**src/rtl/decode_cycle_if.sv**
```systemverilog
// Fetch/writeback inputs and D/E pipeline outputs of the RV32I decode stage.
// The master modport is the surrounding pipeline; the decode stage uses the slave modport.
interface decode_cycle_if #(
    parameter int unsigned XLEN = 32
);

    // Fetch stage and hazard inputs
    logic [31:0]     instrD;
    logic [XLEN-1:0] pcD;
    logic [XLEN-1:0] pcplus4D;
    logic            flushE;

    // Writeback port
    logic            regwriteW;
    logic [4:0]      rdW;
    logic [XLEN-1:0] resultW;

    // D/E pipeline register
    logic            regwriteE;
    logic [1:0]      resultsrcE;
    logic            memwriteE;
    logic            jumpE;
    logic            branchE;
    logic [2:0]      alucontrolE;
    logic            alusrcE;
    logic [XLEN-1:0] rd1E;
    logic [XLEN-1:0] rd2E;
    logic [XLEN-1:0] immextE;
    logic [4:0]      rs1E;
    logic [4:0]      rs2E;
    logic [4:0]      rdE;
    logic [XLEN-1:0] pcE;
    logic [XLEN-1:0] pcplus4E;

    modport master (
        output instrD, pcD, pcplus4D, flushE,
        output regwriteW, rdW, resultW,
        input  regwriteE, resultsrcE, memwriteE, jumpE, branchE, alucontrolE, alusrcE,
        input  rd1E, rd2E, immextE, rs1E, rs2E, rdE, pcE, pcplus4E
    );

    modport slave (
        input  instrD, pcD, pcplus4D, flushE,
        input  regwriteW, rdW, resultW,
        output regwriteE, resultsrcE, memwriteE, jumpE, branchE, alucontrolE, alusrcE,
        output rd1E, rd2E, immextE, rs1E, rs2E, rdE, pcE, pcplus4E
    );

endinterface

```
**src/rtl/decode_cycle.sv**
```systemverilog
// RV32I decode stage: register file with write-through bypass, main/ALU decoders,
// immediate extender and the D/E pipeline register with flush.
module decode_cycle #(
    parameter int unsigned XLEN = 32,
    parameter int unsigned NREG = 32
) (
    input logic           clk,
    input logic           rst,
    decode_cycle_if.slave bus
);

    localparam logic [6:0] OpLoad   = 7'b0000011;
    localparam logic [6:0] OpStore  = 7'b0100011;
    localparam logic [6:0] OpRtype  = 7'b0110011;
    localparam logic [6:0] OpItype  = 7'b0010011;
    localparam logic [6:0] OpBranch = 7'b1100011;
    localparam logic [6:0] OpJal    = 7'b1101111;

    localparam logic [2:0] ImmNone = 3'd0;
    localparam logic [2:0] ImmI    = 3'd1;
    localparam logic [2:0] ImmS    = 3'd2;
    localparam logic [2:0] ImmB    = 3'd3;
    localparam logic [2:0] ImmJ    = 3'd4;

    localparam logic [2:0] AluAdd = 3'b000;
    localparam logic [2:0] AluSub = 3'b001;
    localparam logic [2:0] AluAnd = 3'b010;
    localparam logic [2:0] AluOr  = 3'b011;
    localparam logic [2:0] AluSlt = 3'b101;

    // Instruction fields
    logic [31:0] instr;
    logic [6:0]  opcode;
    logic [2:0]  funct3;
    logic        funct7b5;
    logic [4:0]  rs1;
    logic [4:0]  rs2;
    logic [4:0]  rd;

    assign instr    = bus.instrD;
    assign opcode   = instr[6:0];
    assign funct3   = instr[14:12];
    assign funct7b5 = instr[30];
    assign rs1      = instr[19:15];
    assign rs2      = instr[24:20];
    assign rd       = instr[11:7];

    // Register file; entry 0 is never written so it reads back as zero after reset.
    logic [XLEN-1:0] regsQ [NREG];
    logic            wrEn;

    assign wrEn = bus.regwriteW && (bus.rdW != 5'd0);

    always_ff @(posedge clk or negedge rst) begin
        if (!rst) begin
            for (int i = 0; i < NREG; i++) begin
                regsQ[i] <= '0;
            end
        end else if (wrEn) begin
            regsQ[bus.rdW] <= bus.resultW;
        end
    end

    logic [XLEN-1:0] rd1;
    logic [XLEN-1:0] rd2;

    // Same-cycle writeback is forwarded so the D/E register never captures stale data.
    always_comb begin
        rd1 = regsQ[rs1];
        if (rs1 == 5'd0) begin
            rd1 = '0;
        end else if (wrEn && (bus.rdW == rs1)) begin
            rd1 = bus.resultW;
        end
    end

    always_comb begin
        rd2 = regsQ[rs2];
        if (rs2 == 5'd0) begin
            rd2 = '0;
        end else if (wrEn && (bus.rdW == rs2)) begin
            rd2 = bus.resultW;
        end
    end

    // Main decoder
    logic       regwrite;
    logic [1:0] resultsrc;
    logic       memwrite;
    logic       jump;
    logic       branch;
    logic       alusrc;
    logic [1:0] aluop;
    logic [2:0] immsrc;

    always_comb begin
        regwrite  = 1'b0;
        resultsrc = 2'b00;
        memwrite  = 1'b0;
        jump      = 1'b0;
        branch    = 1'b0;
        alusrc    = 1'b0;
        aluop     = 2'b00;
        immsrc    = ImmNone;
        case (opcode)
            OpLoad: begin
                regwrite  = 1'b1;
                resultsrc = 2'b01;
                alusrc    = 1'b1;
                immsrc    = ImmI;
            end
            OpStore: begin
                memwrite = 1'b1;
                alusrc   = 1'b1;
                immsrc   = ImmS;
            end
            OpRtype: begin
                regwrite = 1'b1;
                aluop    = 2'b10;
            end
            OpItype: begin
                regwrite = 1'b1;
                alusrc   = 1'b1;
                immsrc   = ImmI;
                aluop    = 2'b10;
            end
            OpBranch: begin
                branch = 1'b1;
                immsrc = ImmB;
                aluop  = 2'b01;
            end
            OpJal: begin
                regwrite  = 1'b1;
                jump      = 1'b1;
                resultsrc = 2'b10;
                immsrc    = ImmJ;
            end
            default: begin
            end
        endcase
    end

    // ALU decoder
    logic [2:0] alucontrol;

    always_comb begin
        alucontrol = AluAdd;
        case (aluop)
            2'b01: alucontrol = AluSub;
            2'b10: begin
                case (funct3)
                    3'b000:  alucontrol = (opcode[5] && funct7b5) ? AluSub : AluAdd;
                    3'b010:  alucontrol = AluSlt;
                    3'b110:  alucontrol = AluOr;
                    3'b111:  alucontrol = AluAnd;
                    default: alucontrol = AluAdd;
                endcase
            end
            default: alucontrol = AluAdd;
        endcase
    end

    // Immediate extender
    logic [XLEN-1:0] immext;

    always_comb begin
        immext = '0;
        case (immsrc)
            ImmI: immext = {{(XLEN-12){instr[31]}}, instr[31:20]};
            ImmS: immext = {{(XLEN-12){instr[31]}}, instr[31:25], instr[11:7]};
            ImmB: immext = {{(XLEN-12){instr[31]}}, instr[7], instr[30:25], instr[11:8], 1'b0};
            ImmJ: immext = {{(XLEN-20){instr[31]}}, instr[19:12], instr[20], instr[30:21], 1'b0};
            default: immext = '0;
        endcase
    end

    // D/E pipeline register
    logic            regwriteQ;
    logic [1:0]      resultsrcQ;
    logic            memwriteQ;
    logic            jumpQ;
    logic            branchQ;
    logic [2:0]      alucontrolQ;
    logic            alusrcQ;
    logic [XLEN-1:0] rd1Q;
    logic [XLEN-1:0] rd2Q;
    logic [XLEN-1:0] immextQ;
    logic [4:0]      rs1Q;
    logic [4:0]      rs2Q;
    logic [4:0]      rdQ;
    logic [XLEN-1:0] pcQ;
    logic [XLEN-1:0] pcplus4Q;

    always_ff @(posedge clk or negedge rst) begin
        if (!rst) begin
            regwriteQ   <= 1'b0;
            resultsrcQ  <= 2'b00;
            memwriteQ   <= 1'b0;
            jumpQ       <= 1'b0;
            branchQ     <= 1'b0;
            alucontrolQ <= 3'b000;
            alusrcQ     <= 1'b0;
            rd1Q        <= '0;
            rd2Q        <= '0;
            immextQ     <= '0;
            rs1Q        <= 5'd0;
            rs2Q        <= 5'd0;
            rdQ         <= 5'd0;
            pcQ         <= '0;
            pcplus4Q    <= '0;
        end else if (bus.flushE) begin
            regwriteQ   <= 1'b0;
            resultsrcQ  <= 2'b00;
            memwriteQ   <= 1'b0;
            jumpQ       <= 1'b0;
            branchQ     <= 1'b0;
            alucontrolQ <= 3'b000;
            alusrcQ     <= 1'b0;
            rd1Q        <= '0;
            rd2Q        <= '0;
            immextQ     <= '0;
            rs1Q        <= 5'd0;
            rs2Q        <= 5'd0;
            rdQ         <= 5'd0;
            pcQ         <= '0;
            pcplus4Q    <= '0;
        end else begin
            regwriteQ   <= regwrite;
            resultsrcQ  <= resultsrc;
            memwriteQ   <= memwrite;
            jumpQ       <= jump;
            branchQ     <= branch;
            alucontrolQ <= alucontrol;
            alusrcQ     <= alusrc;
            rd1Q        <= rd1;
            rd2Q        <= rd2;
            immextQ     <= immext;
            rs1Q        <= rs1;
            rs2Q        <= rs2;
            rdQ         <= rd;
            pcQ         <= bus.pcD;
            pcplus4Q    <= bus.pcplus4D;
        end
    end

    assign bus.regwriteE   = regwriteQ;
    assign bus.resultsrcE  = resultsrcQ;
    assign bus.memwriteE   = memwriteQ;
    assign bus.jumpE       = jumpQ;
    assign bus.branchE     = branchQ;
    assign bus.alucontrolE = alucontrolQ;
    assign bus.alusrcE     = alusrcQ;
    assign bus.rd1E        = rd1Q;
    assign bus.rd2E        = rd2Q;
    assign bus.immextE     = immextQ;
    assign bus.rs1E        = rs1Q;
    assign bus.rs2E        = rs2Q;
    assign bus.rdE         = rdQ;
    assign bus.pcE         = pcQ;
    assign bus.pcplus4E    = pcplus4Q;

endmodule

```
**src/flat_wrapper.sv**
```systemverilog
// flat-port wrapper written by rule: the top's interface ports become plain ports
module decode_cycle_flat 
#(
    parameter int unsigned XLEN = 32,
    parameter int unsigned NREG = 32
)
  (clk, rst, bus_instrD, bus_pcD, bus_pcplus4D, bus_flushE, bus_regwriteW, bus_rdW, bus_resultW, bus_regwriteE, bus_resultsrcE, bus_memwriteE, bus_jumpE, bus_branchE, bus_alucontrolE, bus_alusrcE, bus_rd1E, bus_rd2E, bus_immextE, bus_rs1E, bus_rs2E, bus_rdE, bus_pcE, bus_pcplus4E);
  decode_cycle_if #(.XLEN(XLEN)) bus_i ();
  input logic clk;
  input logic rst;
  input wire logic [$bits(bus_i.instrD)-1:0] bus_instrD;
  input wire logic [$bits(bus_i.pcD)-1:0] bus_pcD;
  input wire logic [$bits(bus_i.pcplus4D)-1:0] bus_pcplus4D;
  input wire logic [$bits(bus_i.flushE)-1:0] bus_flushE;
  input wire logic [$bits(bus_i.regwriteW)-1:0] bus_regwriteW;
  input wire logic [$bits(bus_i.rdW)-1:0] bus_rdW;
  input wire logic [$bits(bus_i.resultW)-1:0] bus_resultW;
  output wire logic [$bits(bus_i.regwriteE)-1:0] bus_regwriteE;
  output wire logic [$bits(bus_i.resultsrcE)-1:0] bus_resultsrcE;
  output wire logic [$bits(bus_i.memwriteE)-1:0] bus_memwriteE;
  output wire logic [$bits(bus_i.jumpE)-1:0] bus_jumpE;
  output wire logic [$bits(bus_i.branchE)-1:0] bus_branchE;
  output wire logic [$bits(bus_i.alucontrolE)-1:0] bus_alucontrolE;
  output wire logic [$bits(bus_i.alusrcE)-1:0] bus_alusrcE;
  output wire logic [$bits(bus_i.rd1E)-1:0] bus_rd1E;
  output wire logic [$bits(bus_i.rd2E)-1:0] bus_rd2E;
  output wire logic [$bits(bus_i.immextE)-1:0] bus_immextE;
  output wire logic [$bits(bus_i.rs1E)-1:0] bus_rs1E;
  output wire logic [$bits(bus_i.rs2E)-1:0] bus_rs2E;
  output wire logic [$bits(bus_i.rdE)-1:0] bus_rdE;
  output wire logic [$bits(bus_i.pcE)-1:0] bus_pcE;
  output wire logic [$bits(bus_i.pcplus4E)-1:0] bus_pcplus4E;
  assign bus_i.instrD = bus_instrD;
  assign bus_i.pcD = bus_pcD;
  assign bus_i.pcplus4D = bus_pcplus4D;
  assign bus_i.flushE = bus_flushE;
  assign bus_i.regwriteW = bus_regwriteW;
  assign bus_i.rdW = bus_rdW;
  assign bus_i.resultW = bus_resultW;
  assign bus_regwriteE = bus_i.regwriteE;
  assign bus_resultsrcE = bus_i.resultsrcE;
  assign bus_memwriteE = bus_i.memwriteE;
  assign bus_jumpE = bus_i.jumpE;
  assign bus_branchE = bus_i.branchE;
  assign bus_alucontrolE = bus_i.alucontrolE;
  assign bus_alusrcE = bus_i.alusrcE;
  assign bus_rd1E = bus_i.rd1E;
  assign bus_rd2E = bus_i.rd2E;
  assign bus_immextE = bus_i.immextE;
  assign bus_rs1E = bus_i.rs1E;
  assign bus_rs2E = bus_i.rs2E;
  assign bus_rdE = bus_i.rdE;
  assign bus_pcE = bus_i.pcE;
  assign bus_pcplus4E = bus_i.pcplus4E;
  decode_cycle #(.XLEN(XLEN), .NREG(NREG)) u_core (.clk(clk), .rst(rst), .bus(bus_i));
endmodule
```
**config.mk**
```make
export PLATFORM = ihp-sg13g2
export DESIGN_NAME = decode_cycle_flat
export DESIGN_NICKNAME = d
export VERILOG_FILES = /design/src/rtl/decode_cycle_if.sv /design/src/rtl/decode_cycle.sv /design/src/flat_wrapper.sv
export SDC_FILE = /design/constraint.sdc
export NUM_CORES = 2
export LEC_CHECK = 0
export ABC_AREA = 1
export BUFFER_PORTS_ARGS = -buffer_cell sg13g2_buf_2
export CORE_MARGIN = 25
export CORE_UTILIZATION = 60
export DETAILED_ROUTE_END_ITERATION = 10
export HOLD_SLACK_MARGIN = 0.12
export PLACE_DENSITY_LB_ADDON = 0.05
export REMOVE_ABC_BUFFERS = 1
export SLEW_MARGIN = 20
export SYNTH_ARGS = -nofsm -noshare
export SYNTH_HDL_FRONTEND = slang
export SYNTH_SLANG_ARGS = --single-unit
```
**constraint.sdc**
```tcl
create_clock -name clk -period 1.9 [get_ports clk]
set_input_delay 0 -clock clk [delete_from_list [all_inputs] [get_ports clk]]
set_output_delay 0 -clock clk [all_outputs]
set_load 0.02 [all_outputs]
```
**ihp-sg13g2_excerpts/config.mk**
```make
# Some lines of ihp-sg13g2/config.mk
# A value set with ?= is a default, which the design's own settings replace.
export DONT_USE_CELLS += \
sg13g2_lgcp_1 \
sg13g2_sighold \
sg13g2_slgcp_1 \
sg13g2_dfrbp_2
export MIN_ROUTING_LAYER    ?= Metal2
export MAX_ROUTING_LAYER    ?= Metal5
```
**ihp-sg13g2_excerpts/tech.lef**
```lef
# Some lines of ihp-sg13g2/lef/sg13g2_tech.lef
LAYER Metal2
  TYPE ROUTING ;
  DIRECTION VERTICAL ;
  PITCH 0.48 ;
  WIDTH 0.20 ;
END Metal2
LAYER Metal3
  TYPE ROUTING ;
  DIRECTION HORIZONTAL ;
  PITCH 0.42 ;
  WIDTH 0.20 ;
END Metal3
LAYER Metal4
  TYPE ROUTING ;
  DIRECTION VERTICAL ;
  PITCH 0.48 ;
  WIDTH 0.20 ;
END Metal4
LAYER Metal5
  TYPE ROUTING ;
  DIRECTION HORIZONTAL ;
  PITCH 0.42 ;
  WIDTH 0.20 ;
END Metal5
# Some lines of ihp-sg13g2/lef/sg13g2_stdcell.lef
SITE CoreSite
  CLASS CORE ;
  SIZE 0.48 BY 3.78 ;
END CoreSite
```
**ihp-sg13g2_excerpts/setRC.tcl**
```tcl
# Some lines of ihp-sg13g2/setRC.tcl
# Resistance in kohm and capacitance in pF, per um of wire. Final timing uses extracted values instead.
set_layer_rc -layer Metal2 -resistance 2.53519E-03 -capacitance 1.69121E-04
set_layer_rc -layer Metal3 -resistance 1.54329E-03 -capacitance 1.82832E-04
set_layer_rc -layer Metal4 -resistance 6.31424E-04 -capacitance 1.66454E-04
set_layer_rc -layer Metal5 -resistance 6.84051E-04 -capacitance 8.57431E-05
set_wire_rc -signal -resistance 2.07259E-03 -capacitance 1.73072E-04
set_wire_rc -clock -resistance 2.48603E-03 -capacitance 1.44812E-04
```
**ihp-sg13g2_excerpts/cells.lib**
```liberty
/* Excerpt of the cell library that the flow read, with its values unchanged. Cells: for some kinds
   of gate, the type with the most instances after synthesis. It also covers part of the worst setup
   path after layout. Delay tables are given for some arcs of that path, cut to the rows and columns
   near its slews and loads. Of an arc's conditions, only those that set its delay on the path are
   kept. Further tables are examples, with their first few index points only. Other cells,
   attributes and tables are omitted. */
/* ihp-sg13g2/lib/sg13g2_stdcell_typ_1p20V_25C.lib */
library (sg13g2_stdcell_typ_1p20V_25C) {
  delay_model : table_lookup;
  capacitive_load_unit (1,pf);
  leakage_power_unit : "1pW";
  time_unit : "1ns";
  voltage_unit : "1V";
  nom_temperature : 25;
  nom_voltage : 1.2;
  operating_conditions (sg13g2_stdcell_typ_1p20V_25C) {
    process : 1;
    temperature : 25;
    voltage : 1.2;
  }
  power_lut_template (POWER_7x7ds1) {
    variable_1 : input_transition_time;
    variable_2 : total_output_net_capacitance;
  }
  lu_table_template (TIMING_DELAY_7x7ds1) {
    variable_1 : input_net_transition;
    variable_2 : total_output_net_capacitance;
  }
  power_lut_template (passive_POWER_7x1ds1) {
    variable_1 : input_transition_time;
  }
  cell (sg13g2_buf_2) {
    area : 9.072;
    pin (X) {
      direction : "output";
      function : "A";
      max_capacitance : 0.6;
      timing () {
        related_pin : "A";
        timing_sense : positive_unate;
        timing_type : combinational;
        cell_rise (TIMING_DELAY_7x7ds1) {
          index_1 ("0.0186, 0.0966, 0.174, 0.3294");
          index_2 ("0.078, 0.1296");
          values ( \
            "0.169967, 0.241918", \
            "0.20844, 0.280341", \
            "0.234213, 0.306203", \
            "0.272788, 0.344359" \
          );
        }
      }
    }
    pin (A) {
      direction : "input";
      capacitance : 0.00261926;
    }
  }
  cell (sg13g2_dfrbpq_1) {
    area : 48.9888;
    cell_leakage_power : 510.516;
    pin (Q) {
      direction : "output";
      function : "IQ";
      max_capacitance : 0.3;
    }
    pin (CLK) {
      direction : "input";
      capacitance : 0.00276968;
      internal_power () {
        rise_power (passive_POWER_7x1ds1) {
          index_1 ("0.0186, 0.0966, 0.174");
          values ( \
            "0.0110468, 0.0106605, 0.0106869" \
          );
        }
      }
    }
    pin (D) {
      direction : "input";
      capacitance : 0.00141962;
    }
    pin (RESET_B) {
      direction : "input";
      capacitance : 0.00508666;
    }
    ff (IQ,IQN) {
      clear : "RESET_B'";
      clocked_on : "CLK";
      next_state : "D";
    }
  }
  cell (sg13g2_dlygate4sd3_1) {
    area : 16.3296;
    pin (X) {
      direction : "output";
      function : "A";
      max_capacitance : 0.3;
      timing () {
        related_pin : "A";
        timing_sense : positive_unate;
        timing_type : combinational;
        cell_fall (TIMING_DELAY_7x7ds1) {
          index_1 ("0.0186, 0.0966, 0.174, 0.3294");
          index_2 ("0.001, 0.0234");
          values ( \
            "0.35893, 0.437052", \
            "0.402075, 0.480173", \
            "0.438218, 0.516379", \
            "0.499116, 0.577275" \
          );
        }
      }
    }
    pin (A) {
      direction : "input";
      capacitance : 0.00150175;
    }
  }
  cell (sg13g2_inv_1) {
    area : 5.4432;
    cell_leakage_power : 63.0032;
    pin (Y) {
      direction : "output";
      function : "!(A)";
      max_capacitance : 0.3;
    }
    pin (A) {
      direction : "input";
      capacitance : 0.00286745;
    }
  }
  cell (sg13g2_inv_2) {
    area : 7.2576;
    pin (Y) {
      direction : "output";
      function : "!(A)";
      max_capacitance : 0.6;
      timing () {
        related_pin : "A";
        timing_sense : negative_unate;
        timing_type : combinational;
        cell_rise (TIMING_DELAY_7x7ds1) {
          index_1 ("0.0186, 0.0966, 0.174");
          index_2 ("0.001, 0.0468");
          values ( \
            "0.0178818, 0.0843021", \
            "0.0336635, 0.126716", \
            "0.0413265, 0.160105" \
          );
        }
      }
    }
    pin (A) {
      direction : "input";
      capacitance : 0.00567488;
    }
  }
  cell (sg13g2_nand2_1) {
    area : 7.2576;
    cell_leakage_power : 81.2456;
    pin (Y) {
      direction : "output";
      function : "!(A*B)";
      max_capacitance : 0.3;
      internal_power () {
        related_pin : "B";
        rise_power (POWER_7x7ds1) {
          index_1 ("0.0186, 0.0966");
          index_2 ("0.001, 0.0234, 0.039");
          values ( \
            "0.00191815, 0.00206323, 0.00203896", \
            "0.00176814, 0.00192937, 0.00193448" \
          );
        }
      }
    }
    pin (A) {
      direction : "input";
      capacitance : 0.00288593;
    }
    pin (B) {
      direction : "input";
      capacitance : 0.00297812;
    }
  }
  cell (sg13g2_nand4_1) {
    area : 10.8864;
    pin (Y) {
      direction : "output";
      function : "!(A*B*C*D)";
      max_capacitance : 0.3;
      timing () {
        related_pin : "B";
        timing_sense : negative_unate;
        timing_type : combinational;
        cell_fall (TIMING_DELAY_7x7ds1) {
          index_1 ("0.0186, 0.0966");
          index_2 ("0.001, 0.0234");
          values ( \
            "0.0712232, 0.249198", \
            "0.0971045, 0.281225" \
          );
        }
      }
    }
    pin (A) {
      direction : "input";
      capacitance : 0.00287103;
    }
    pin (B) {
      direction : "input";
      capacitance : 0.00301034;
    }
    pin (C) {
      direction : "input";
      capacitance : 0.00302907;
    }
    pin (D) {
      direction : "input";
      capacitance : 0.00299934;
    }
  }
  cell (sg13g2_nor2_1) {
    area : 7.2576;
    pin (Y) {
      direction : "output";
      function : "!(A+B)";
      max_capacitance : 0.3;
      timing () {
        related_pin : "B";
        timing_sense : negative_unate;
        timing_type : combinational;
        cell_rise (TIMING_DELAY_7x7ds1) {
          index_1 ("0.0186, 0.0966");
          index_2 ("0.001, 0.0234");
          values ( \
            "0.0354437, 0.167884", \
            "0.0583183, 0.203188" \
          );
        }
      }
    }
    pin (A) {
      direction : "input";
      capacitance : 0.00304068;
    }
    pin (B) {
      direction : "input";
      capacitance : 0.00291906;
    }
  }
  cell (sg13g2_o21ai_1) {
    area : 9.072;
    cell_leakage_power : 126.64;
    pin (Y) {
      direction : "output";
      function : "!((A1+A2)*B1)";
      max_capacitance : 0.3;
      timing () {
        related_pin : "B1";
        timing_sense : negative_unate;
        timing_type : combinational;
        when : "(!A1 * A2)";
        cell_rise (TIMING_DELAY_7x7ds1) {
          index_1 ("0.0186, 0.0966, 0.174");
          index_2 ("0.001, 0.0234");
          values ( \
            "0.0262113, 0.103863", \
            "0.049992, 0.147256", \
            "0.0625123, 0.18345" \
          );
        }
      }
    }
    pin (A1) {
      direction : "input";
      capacitance : 0.00337155;
    }
    pin (A2) {
      direction : "input";
      capacitance : 0.0033406;
    }
    pin (B1) {
      direction : "input";
      capacitance : 0.00320963;
    }
  }
}
```
# == Use of the excerpt's cells after synthesis ==
# synth_cells_by_type
cell,n,total_area_um2
nand2_1,2829,20531.8
o21ai_1,1175,10659.6
dfrbpq_1,1165,57072.0
inv_1,754,4104.2
nor2_1,493,3578.0
buf_2,73,662.3
inv_2,10,72.6
nand4_1,4,43.5
types not in the excerpt (25),2574,31906.8
total,9077,128630.7

# == Worst setup path after layout, arc by arc ==
# With extracted wires. A load is pins plus wire; the timer also models wire resistance, so a delay can differ from the table's value at that load.
# layout_launch
kind,input port to flip-flop
port_arrival_ns,0.0000
# layout_path_arcs
cell,pins,edges,input_wire_delay_ns,input_slew_ns,load_cap_pF,cell_delay_ns,t_out_ns
dlygate4sd3_1,A->X,fall->fall,0.0000,0.0001,0.0070,0.3696,0.3696
buf_2,A->X,fall->fall,0.0001,0.0479,0.0785,0.1685,0.5382
inv_2,A->Y,fall->rise,0.0064,0.1292,0.0184,0.0763,0.6209
nand4_1,B->Y,rise->fall,0.0001,0.0620,0.0130,0.1830,0.8039
dlygate4sd3_1,A->X,fall->fall,0.0001,0.1803,0.0109,0.4751,1.2791
nor2_1,B->Y,fall->rise,0.0001,0.0601,0.0134,0.1246,1.4038
buf_2,A->X,rise->rise,0.0001,0.1290,0.1258,0.2801,1.6840
buf_1,A->X,rise->rise,0.0091,0.2620,0.0549,0.2756,1.9688
nand2_1,A->Y,rise->fall,0.0018,0.2284,0.0060,0.1051,2.0757
o21ai_1,B1->Y,fall->rise,0.0000,0.0779,0.0022,0.0491,2.1249
# layout_path_end
arrival_time_ns,2.1249
required_ns,2.1858
setup_slack_ns,0.0609

==> flow_metrics.env <==
export IMPL_status="finished with violations"
export IMPL_violations="max-fanout violations"
export IMPL_ant_nets=0
export IMPL_drive_above_1_share_pct=9.14
export IMPL_cts_buffers=195
export IMPL_synth_top_area_cell="dfrbpq_1"
export IMPL_start_kind="input port"
export IMPL_drt_metal2_wl_um=164000
export IMPL_cp_slowest_stage_delay_ns=0.48
export IMPL_multi_input_area_mm2=0.0519
export IMPL_post_drt_wl_per_cell_um=34.6
export IMPL_rsz0062_at_grt="no"
export IMPL_clk_insertion_delay_late_ns=0.43
export IMPL_wl_metal3_um=167000
export IMPL_route_metal4_wl_um=32400
export IMPL_seq_area_mm2=0.0571
export IMPL_n_fill_cell=10770
export IMPL_wl_um=365000
export IMPL_yosys_area_top_type_share_pct=44.4
export IMPL_drv_cap=0
export IMPL_cp_top_family="buffers and inverters"
export IMPL_drc=0
export IMPL_yosysSeqAreaShare_pct=44.4
export IMPL_grt_use_total_pct=17.2
export IMPL_clock_sinks=1165
export IMPL_synthesis_area_mm2=0.129
export IMPL_diodes=0
export IMPL_period_needed_ns=1.84
export IMPL_vias=69890
export IMPL_path_clk_slew_ns=0.03
export IMPL_crit_buf_inv=6
export IMPL_yosysWarnings=1
export IMPL_core_area_mm2=0.213
export IMPL_avgSynthCellArea_um2=14.2
export IMPL_die_area_mm2=0.263
export IMPL_routabilityCongestion=0.568
export IMPL_tap_cells=0
export IMPL_cp_slowest_cell="dlygate4sd3_1"
export IMPL_tns_ns=0
export IMPL_drt_iter0_markers=5441
export IMPL_grt_max_degree=17
export IMPL_end_kind="register"
export IMPL_placement_rows=122
export IMPL_overflow=0
export IMPL_fin_util_pct=66.9
export IMPL_clockBufferDepth=4
export IMPL_finalHoldViolCount=0
export IMPL_tritoncts="done"
export IMPL_firstDrtPassIters=5
export IMPL_maxSlewViolCount=0
export IMPL_areaGrowthSynthToFinish_pct=10.9
export IMPL_io_pins=322
export IMPL_place_hpwl_um=271000
export IMPL_slew_headroom_pct=80.1
export IMPL_path_cells="dlygate4sd3_1, buf_2, inv_2, nand4_1, dlygate4sd3_1, nor2_1, buf_2, buf_1, nand2_1, o21ai_1"
export IMPL_grt_pass1_vias=65928
export IMPL_cp_data_required_time_ns=2.19
export IMPL_setup_viol=0
export IMPL_via_per_inst=6.63
export IMPL_fin_skew_ns=0.00985
export IMPL_ys_types=33
export IMPL_antenna_found_initial=3
export IMPL_chipHeight_um=513
export IMPL_period_share_pct=96.8
export IMPL_htreeDepth=5
export IMPL_final_nets=10665
export IMPL_hold_slack_ns=0.229
export IMPL_ir_drop_mv=55.2
export IMPL_cp_arrival_ns=2.12
export IMPL_root_buffer="buf_16"
export IMPL_synth_cells=9077
export IMPL_ys_ff_latch=1165
export IMPL_crit_type="in2reg"
export IMPL_leakage_uw=5.31
export IMPL_die_w_um=513
export IMPL_synthTopCellsByArea="dfrbpq_1 (44%), nand2_1 (16%), o21ai_1 (8.3%), buf_8 (7.9%), nand3_1 (5.8%)"
export IMPL_cp_max_fo=8
export IMPL_worstMarginPinSlew_ns=0.498
export IMPL_hold_path_class="in2reg"
export IMPL_drv_fanout=1
export IMPL_io_buffers=321
export IMPL_grt_first_pass_wirelength_um=525000
export IMPL_clock_fmax_mhz=544
export IMPL_start_util_pct=60.3
export IMPL_power_density_mw_per_mm2=522
-- routing by layer --
layer | global-route usage, % | part of all wire, % | up-vias
Metal1 | - | - | 32737
Metal2 | 40.0 | 45 | 33357
Metal3 | 28.5 | 46 | 3690
Metal4 | 1.60 | 8.9 | 106
Metal5 | 0.0727 | 0.36 | -
-- final cells by class --
class	count	share of cell area [%]
Sequential cell	1165	40.0
Multi-Input combinational cell	6332	36.3
Clock buffer	210	6.66
Timing Repair Buffer	2060	14.0
Inverter	774	3.02
-- flip-flops by register name (all words and copies together) (netlist names), 21 cells and up --
signal               count
u_core.regsQ           992
u_core.bus.pcE          32
u_core.bus.rd1E         32
u_core.bus.rd2E         32
u_core.bus.pcplus4E     32
u_core.bus.immextE      21
-- cells in the final DEF (no fill, tap or decap), types with 32 or more instances in the layout --
| cell type | Yosys | routed |
|---|---|---|
| dfrbpq_1 | 1165 | 1165 |
| nand2b_1 | 187 | 187 |
| buf_1 | 127 | 1121 |
| a22oi_1 | 32 | 32 |
| o21ai_1 | 1175 | 1175 |
| buf_2 | 73 | 532 |
| buf_4 | 139 | 67 |
| inv_1 | 754 | 754 |
| buf_16 | 36 | 210 |
| nor2_1 | 493 | 493 |
| nand2_1 | 2829 | 2829 |
| nand3_1 | 817 | 817 |
| buf_8 | 431 | 59 |
| dlygate4sd3_1 | 0 | 281 |
| a21oi_1 | 552 | 552 |
| nor2b_1 | 117 | 117 |
-- cells by family (layout without fill, tap and decap cells) --
| kind of cell | Yosys count | count (layout) | share of synthesized area (%) |
|---|---|---|---|
| simple gates | 4546 | 4546 | 27.6 |
| buf+inv | 1580 | 3044 | 15.3 |
| flops | 1165 | 1165 | 44.4 |
| xor+xnor | 10 | 10 | 0.113 |
| compound gates | 1776 | 1776 | 12.6 |
-- per-stage QoR --
step | total power [uW] | worst slack, ns | cell area (um2) | instances
floorplan | 45800 | -0.468 | 113000 | 8271
global placement | 49600 | 0.0563 | 129000 | 10049
detailed placement | 49900 | 0.0571 | 129000 | 10049
CTS | 74000 | 0.0684 | 143000 | 10542
global route | 76600 | 0.0140 | 143000 | 10541
finish | 74500 | 0.0609 | 143000 | 10541
-- worst paths after layout --
kind	startpoint	end	slack [ns]	cells past startpoint
max	bus_rdW[4]	u_core.regsQ[709]	0.06	10
min	bus_resultW[17]	u_core.bus.rd1E[17]	0.23	4
max reg2reg	u_core.regsQ[7]	u_core.bus.rd2E[7]	0.61	10
min reg2reg	u_core.regsQ[529]	u_core.regsQ[529]	0.28	2
max in group asynchronous	rst	u_core.regsQ[289]	0.75	6
min in group asynchronous	rst	u_core.regsQ[467]	0.41	3
-- power by group --
| group | internal, uW | switching (uW) |
|---|---|---|
| registers | 38800 | 1670 |
| logic | 3810 | 6140 |
| clock network | 16000 | 8060 |
-- worst min-delay path, stage by stage --
cell           delay, ns
dlygate4sd3_1       0.36
buf_2               0.11
o21ai_1             0.10
a21oi_1             0.04
-- Yosys cell counts (all sizes together) --
library cell,count
nand3,817
nor4,2
a21o,3
nor3,43
nand2b,188
nor2b,125
a21oi,566
nand4,4
nand3b,5
and3,1
nor2,524
a22oi,32
nand2,2837
inv,774
o21ai,1175
dfrbpq,1165
xnor2,4
xor2,6
buf,806
-- timing repair --
item                                    CTS  global route
gates resized for setup                   0             1
hold buffers                            283             1
endpoints found under the setup margin    0             6
hold endpoints to repair                934             7
setup buffers                             0             1
Note: power is estimated with default switching activity, not from simulation.
